[config.mk]
export PLATFORM = ihp-sg13g2
export DESIGN_NAME = fetch_ctrl
export DESIGN_NICKNAME = d
export VERILOG_FILES = /design/src/rtl/fetch_ctrl.sv
export SDC_FILE = /design/constraint.sdc
export NUM_CORES = 1
export LEC_CHECK = 0
export BUFFER_PORTS_ARGS = -buffer_cell sg13g2_buf_2
export CORE_AREA = 18 18 213 216
export CTS_CLUSTER_SIZE = 8
export DETAILED_ROUTE_END_ITERATION = 10
export DIE_AREA = 0 0 231 234
export GPL_ROUTABILITY_DRIVEN = 0
export HOLD_SLACK_MARGIN = 0.02
export PLACE_DENSITY = 0.62
export SYNTH_ARGS = -nofsm -noshare
export SYNTH_HDL_FRONTEND = slang
export SYNTH_SLANG_ARGS = --single-unit
[constraint.sdc]
create_clock -name CLK -period 6.4 [get_ports CLK]
set_input_delay 0.32 -clock CLK [delete_from_list [all_inputs] [get_ports CLK]]
set_output_delay 0.32 -clock CLK [all_outputs]
set_load 0.05 [all_outputs]
[src/rtl/fetch_ctrl.sv]
// Fetch sequencer: owns the fetch PC, issues one memory request at a time,
// holds each returned word for decode and applies PC-relative redirects.
module fetch_ctrl #(
  parameter logic [31:0] RESET_PC = 32'h0000_0000,
  parameter logic [31:0] NOP_WORD = 32'h0000_0013
) (
  input  logic        CLK,
  input  logic        reset,
  input  logic        enable,
  input  logic        redirect_valid,
  input  logic [31:0] redirect_offset,
  output logic        mem_req,
  output logic [31:0] mem_addr,
  input  logic        mem_ready,
  input  logic        mem_rvalid,
  input  logic [31:0] mem_rdata,
  output logic        ins_valid,
  input  logic        ins_ready,
  output logic [31:0] instruction,
  output logic [31:0] pc_out,
  output logic        fetch_err
);

  localparam logic [2:0] S_IDLE  = 3'd0;
  localparam logic [2:0] S_REQ   = 3'd1;
  localparam logic [2:0] S_WAIT  = 3'd2;
  localparam logic [2:0] S_HOLD  = 3'd3;
  localparam logic [2:0] S_FLUSH = 3'd4;
  localparam logic [2:0] S_ERR   = 3'd5;

  logic [2:0]  state_q, state_d;
  logic [31:0] fetch_pc_q, fetch_pc_d;
  logic [31:0] pc_out_q, pc_out_d;
  logic [31:0] instr_q, instr_d;
  logic [31:0] pend_q, pend_d;

  logic [31:0] target;
  logic        misal;
  logic [2:0]  go_st;

  assign target = pc_out_q + redirect_offset;
  assign misal  = |target[1:0];
  assign go_st  = enable ? S_REQ : S_IDLE;

  always_comb begin
    state_d    = state_q;
    fetch_pc_d = fetch_pc_q;
    pc_out_d   = pc_out_q;
    instr_d    = instr_q;
    pend_d     = pend_q;
    if (state_q != S_ERR && redirect_valid && misal) begin
      state_d = S_ERR;
    end else begin
      case (state_q)
        S_IDLE: begin
          if (redirect_valid) fetch_pc_d = target;
          if (enable) state_d = S_REQ;
        end
        S_REQ: begin
          if (mem_ready) begin
            if (redirect_valid) begin
              pend_d  = target;
              state_d = S_FLUSH;
            end else begin
              state_d = S_WAIT;
            end
          end else if (redirect_valid) begin
            fetch_pc_d = target;
          end
        end
        S_WAIT: begin
          if (mem_rvalid) begin
            if (redirect_valid) begin
              fetch_pc_d = target;
              state_d    = go_st;
            end else begin
              instr_d  = mem_rdata;
              pc_out_d = fetch_pc_q;
              state_d  = S_HOLD;
            end
          end else if (redirect_valid) begin
            pend_d  = target;
            state_d = S_FLUSH;
          end
        end
        S_HOLD: begin
          if (redirect_valid) begin
            fetch_pc_d = target;
            state_d    = go_st;
          end else if (ins_ready) begin
            fetch_pc_d = pc_out_q + 32'd4;
            state_d    = go_st;
          end
        end
        S_FLUSH: begin
          // The newest redirect wins over an older pending target
          if (redirect_valid) pend_d = target;
          if (mem_rvalid) begin
            fetch_pc_d = redirect_valid ? target : pend_q;
            state_d    = go_st;
          end
        end
        S_ERR:   state_d = S_ERR;
        default: state_d = S_ERR;
      endcase
    end
  end

  always_ff @(posedge CLK or posedge reset) begin
    if (reset) begin
      state_q    <= S_IDLE;
      fetch_pc_q <= RESET_PC;
      pc_out_q   <= RESET_PC;
      instr_q    <= NOP_WORD;
      pend_q     <= RESET_PC;
    end else begin
      state_q    <= state_d;
      fetch_pc_q <= fetch_pc_d;
      pc_out_q   <= pc_out_d;
      instr_q    <= instr_d;
      pend_q     <= pend_d;
    end
  end

  assign mem_req     = (state_q == S_REQ);
  assign mem_addr    = fetch_pc_q;
  assign ins_valid   = (state_q == S_HOLD);
  assign instruction = ins_valid ? instr_q : NOP_WORD;
  assign pc_out      = pc_out_q;
  assign fetch_err   = (state_q == S_ERR);

endmodule

==> impl_metrics.json, run 1 <==
{
  "startpoint_type": "flip-flop",
  "finalCritPeriodShare_pct": 43.2,
  "start_util_pct": 38.4,
  "grt_overflow_total": 0,
  "rr_startpoint": "pc_out[3]",
  "ant_nets": 0,
  "fmaxAchievable_ghz": 0.362,
  "drive_above_1_share_pct": 20.0,
  "hold_path.class": "input pin to flip-flop",
  "final_cell_mix": "169 x buf_2, 131 x dfrbpq_1, 93 x nor2_1",
  "grt_pass1_wl_mm": 50.5,
  "port_buffers": 169,
  "synth_area_per_cell_um2": 16.4,
  "postCtsSetupBuffers": 0,
  "post_cts_resized": 0,
  "root_buffer": "buf_8",
  "drtIter0Drc": 340,
  "post-route-min-period_ps": 2760,
  "synth_comb_area_leader": "simple AND/OR/NAND/NOR gates",
  "setup_viol": 0,
  "synthSimpleGateAreaFrac_pct": 16.0,
  "fp-row-count": 52,
  "grtUsageTotal_pct": 8.06,
  "drv_fanout": 1,
  "critical_path.top_delay_family": "simple AND/OR/NAND/NOR gates",
  "routed-wl-metal3_mm": 16.2,
  "violations": "fanout limit",
  "via_per_inst": 6.15,
  "ir_worst_vdd_mv": 2.57,
  "rsz0062_at_grt": "false",
  "clk_latency_ps": 370,
  "yosys_warnings": 1,
  "clk_transition_reported_paths_ps": 20,
  "finalSetupTns_ps": 0,
  "cp-end-kind": "flip-flop",
  "synth_top_area_share_pct": 43.8,
  "slew_viol_final": 0,
  "seqCellArea_um2": 6420,
  "fin_cells": 1112,
  "synth_xor_xnor_area_share_pct": 9.21,
  "cts_hold_buf": 0,
  "synth_compound_area_share_pct": 13.1,
  "layout_commonest_cell": "buf_2",
  "place_inst": 1060,
  "yosysSeqAreaShare_pct": 43.8,
  "required_ps": 6640,
  "vias": 6843,
  "leakagePower_uw": 1.40,
  "outcome": "finished, violations left",
  "worst_slack_ps": 3640,
  "finalHoldViolCount": 0,
  "grt_max_degree": 17,
  "cts_buffers": 49,
  "wl_mm": 33.1,
  "cp_slowest_cell": "and4_1",
  "metal4WireLength_um": 390,
  "synthCells": 893,
  "dp_hpwl_mm": 25.7,
  "drcViolationCount": 0,
  "tritoncts": "done",
  "die_w_um": 231,
  "die_area_um2": 54100,
  "clk_path_buf_depth": 3,
  "antenna_found_initial": 0,
  "synth_area_um2": 14700,
  "path_buf_inv": 2,
  "path_cells": "buf_1 > and3_2 > and4_1 > and4_1 > and4_1 > and4_1 > and2_2 > nand4_1 > nor2_2 > nand4_1 > xor2_1 > inv_1 > a221oi_1 > a22oi_1",
  "netlist_top_cells_area": "dfrbpq_1 44%, mux2_1 11%, xnor2_1 5.6%, nor2_1 4.6%, a21oi_1 4.3%",
  "path_class": "flip-flop to flip-flop",
  "htreeDepth": 5,
  "die_y_um": 234,
  "hp-start": "mem_rdata[1]",
  "yosys.cell_types.count": 33,
  "syn-num-nets": 964,
  "worst_slew_pin_slew_ps": 575,
  "multi_input_area_um2": 7180,
  "power_uw": 3250,
  "fin_skew_ps": 6.29,
  "max_stage_delay_ps": 240,
  "synth-seq-cells": 131,
  "cpMostUsedCell": "and4_1",
  "cp-startpoint": "pc_out[3]",
  "area_delta_synth_final_pct": 18.9,
  "yosys_most_used_dff": "dfrbpq_1",
  "coreArea_um2": 38200,
  "fin_nets": 1182,
  "cp.arrival_ps": 3000,
  "dr.max_layer_used": "Metal5",
  "crit_path_max_fanout": 7,
  "drv_cap": 0,
  "cts_sinks": 131,
  "wl_metal2_mm": 16.5,
  "taps": 0,
  "wire_per_inst_um": 29.8,
  "synth_top_area_cell": "dfrbpq_1",
  "slew_headroom_pct": 77.1,
  "diodes": 0,
  "pre_cts_ws_ps": 3610,
  "firstDrtPassIters": 4,
  "muxShareOfSynthArea_pct": 10.6,
  "first_global_vias": 7212,
  "nFillCells": 2295,
  "io_pins": 170,
  "power_density_nw_per_um2": 186
}
==> stage by stage <==
step / hold WS, ps / area [µm²] / utilization [%]
after global placement: 270 / 15900 / 41.6
after global routing: 55.4 / 17400 / 45.6
after CTS: 62.7 / 17400 / 45.6
final: 88.9 / 17400 / 45.6
after detailed placement: 271 / 15900 / 41.6
after floorplan: 257 / 14700 / -
==> layer usage <==
| metal | up-vias | global-route usage, % |
|---|---|---|
| Metal5 | - | 0 |
| Metal4 | 6 | 0 |
| Metal3 | 100 | 14.2 |
| Metal2 | 3156 | 18.5 |
| Metal1 | 3581 | - |
==> cells by family (layout without fill, tap and decap cells) <==
| kind of cell | Yosys count | count (layout) |
|---|---|---|
| xor+xnor | 93 | 93 |
| mux | 86 | 86 |
| compound gates | 187 | 187 |
| buf+inv | 118 | 337 |
| flops | 131 | 131 |
| simple gates | 278 | 278 |
==> sequential cells by signal (all words and copies together), names as in the netlist <==
register	cells
mem_addr	32
state_q	3
pc_out	32
instr_q	32
pend_q	32
==> report_power, final <==
| part | internal, µW | switching [µW] | total [µW] |
|---|---|---|---|
| Combinational | 260 | 458 | 718 |
| Clock | 741 | 311 | 1050 |
| Sequential | 1390 | 87.9 | 1480 |
==> final timing paths <==
kind                       depth (start not counted)           end  slack [ps]
max                                               14  mem_addr[31]        3640
min                                                2    instr_q[1]          90
max reg2reg                                       14  mem_addr[31]        3640
min reg2reg                                        1     pend_q[1]         280
max in group asynchronous                          7  mem_addr[15]        4900
min in group asynchronous                          2    instr_q[8]         260
==> area by class of cell <==
cell class / count / share of cell area [%]
clock buffer: 49 / 8.63
clock inverter: 3 / 0.0937
inverter: 33 / 1.03
multi-input combinational: 644 / 41.2
sequential: 131 / 36.8
timing repair buffer: 252 / 12.3
==> synthesized netlist by cell type (5+ instances only) <==
master,instances
dfrbpq_1,131
nor2_1,93
mux2_1,86
a21oi_1,70
xnor2_1,57
buf_1,52
nand2_1,49
o21ai_1,47
and2_1,44
a22oi_1,39
xor2_1,36
inv_1,33
a221oi_1,20
nand3_1,20
or2_1,19
buf_2,18
nor3_1,14
a21o_1,11
nor2b_1,8
buf_8,7
buf_4,6
and4_1,5
nand2b_1,5
nor4_1,5
Power figures use the tool's default switching activity.
==> run 2: changes to the inputs <==
- PLACE_DENSITY: 0.62 -> 0.65
- clock period: 6.4 -> 2.4 ns (I/O delays scaled with it)
==> impl_metrics.json, run 2 (synthesized netlist as in run 1, its figures left out) <==
{
  "die_w_um": 231,
  "outcome": "finished, violations left",
  "area_delta_synth_final_pct": 26.7,
  "drtIter0Drc": 253,
  "diodes": 0,
  "coreArea_um2": 38200,
  "drv_cap": 0,
  "place_inst": 1091,
  "drcViolationCount": 0,
  "via_per_inst": 6.02,
  "root_buffer": "buf_8",
  "leakagePower_uw": 1.35,
  "path_class": "flip-flop to flip-flop",
  "clk_path_buf_depth": 3,
  "placed_cell_area_um2": 16200,
  "final_cell_mix": "181 x buf_2, 129 x buf_1, 127 x dfrbpq_1",
  "grtUsageTotal_pct": 8.48,
  "cts_buffers": 49,
  "firstDrtPassIters": 4,
  "start_util_pct": 38.4,
  "fin_nets": 1276,
  "wl_mm": 34.5,
  "port_buffers": 169,
  "hold_path.class": "input pin to asynchronous set/reset pin",
  "post-route-min-period_ps": 2410,
  "startpoint_type": "flip-flop",
  "ant_nets": 0,
  "violations": "fanout limit, setup timing",
  "layout_commonest_cell": "buf_2",
  "pre_cts_ws_ps": -104,
  "cts_sinks": 131,
  "io_pins": 170,
  "clk_transition_reported_paths_ps": 30,
  "first_global_vias": 7653,
  "slew_viol_final": 0,
  "vias": 7261,
  "path_cells": "a22oi_1 > or3_1 > a221oi_1 > buf_1 > nand2b_2 > a21o_2 > and4_2 > o21ai_1 > a221oi_1 > buf_2 > nor4_2 > or4_1 > a221oi_1 > nor2_2 > xnor2_1 > mux2_1",
  "crit_path_max_fanout": 4,
  "htreeDepth": 5,
  "power_uw": 8760,
  "taps": 0,
  "finalHoldViolCount": 0,
  "clk_latency_ps": 380,
  "holdWs_ps": 53.7,
  "grt_max_degree": 17,
  "fin_cells": 1206,
  "drv_fanout": 1,
  "max_stage_delay_ps": 240,
  "setup_viol": 1,
  "grt_pass1_wl_mm": 53.4,
  "cp_slowest_cell": "or4_1",
  "die_y_um": 234,
  "antenna_found_initial": 0,
  "die_area_um2": 54100,
  "required_ps": 2660,
  "wire_per_inst_um": 28.6,
  "ir_worst_vdd_mv": 12.1,
  "cp-end-kind": "flip-flop",
  "fin_skew_ps": 18.5,
  "finalCritPeriodShare_pct": 100,
  "cp.arrival_ps": 2670,
  "critical_path.top_delay_family": "compound AO/OA/AOI/OAI gates",
  "dp_hpwl_mm": 26.2,
  "drive_above_1_share_pct": 21.7,
  "design_area_um2": 18600,
  "slew_headroom_pct": 74.4,
  "path_buf_inv": 2,
  "grt_overflow_total": 0,
  "power_density_nw_per_um2": 472,
  "reg2reg_setup_slack_ps": -10,
  "rsz0062_at_grt": "true",
  "worst_slew_pin_slew_ps": 643,
  "cpMostUsedCell": "a221oi_1",
  "fp-row-count": 52,
  "fmaxAchievable_ghz": 0.415,
  "tritoncts": "done",
  "worst_slack_ps": -10.5
}
run 2: worst paths after layout:
path | from | end | cells after the start
max in group asynchronous | reset | mem_addr[3] | 5
min reg2reg | pend_q[0] | pend_q[0] | 1
max | pc_out[1] | pend_q[31] | 16
min in group CLK | ins_ready | state_q[1] | 4
max reg2reg | pc_out[1] | pend_q[31] | 16
min | reset | pend_q[8] | 2
run 2: worst register-to-register path: stages, from the launching register on:
cell	delay (ps)
dfrbpq_2	180
a22oi_1	80
or3_1	170
a221oi_1	210
buf_1	120
nand2b_2	90
a21o_2	140
and4_2	190
o21ai_1	100
a221oi_1	160
buf_2	130
nor4_2	40
or4_1	240
a221oi_1	130
nor2_2	90
xnor2_1	100
mux2_1	120
run 2: cell type report:
class / instances / area [µm²]
inverters: 33 / 181
clock inverters: 3 / 16.3
fillers: 2211 / 19600
flip-flops and latches: 131 / 6420
multi-input cells: 644 / 7270
repair buffers: 346 / 3170
clock buffers: 49 / 1500
run 2: layer usage:
layer,vias to the layer above,track usage (%),wire length (µm)
Metal5,-,0,0
Metal4,0,0.0244,743
Metal3,128,14.8,17000
Metal2,3358,19.6,16800
Metal1,3775,-,-
run 2: report_power, final:
group / switching [µW] / total, µW / internal (µW)
logic: 1260 / 2030 / 766
registers: 228 / 3930 / 3700
clock network: 823 / 2800 / 1980
total: 2320 / 8760 / 6450
run 2: timing repair:
action,in CTS,in global routing
hold buffers,32,0
setup buffers,16,20
pin swaps,5,44
resized for setup,2,25
endpoints found under the hold margin,32,0
endpoints found under the setup margin,7,20
run 2: metrics by stage:
step	TNS (ps)	util (%)
2_1_floorplan	-439	-
3_3_place_gp	-78.0	42.3
3_5_place_dp	-441	42.3
4_1_cts	0	48.0
5_1_grt	-1630	48.6
6_report	-10.5	48.6
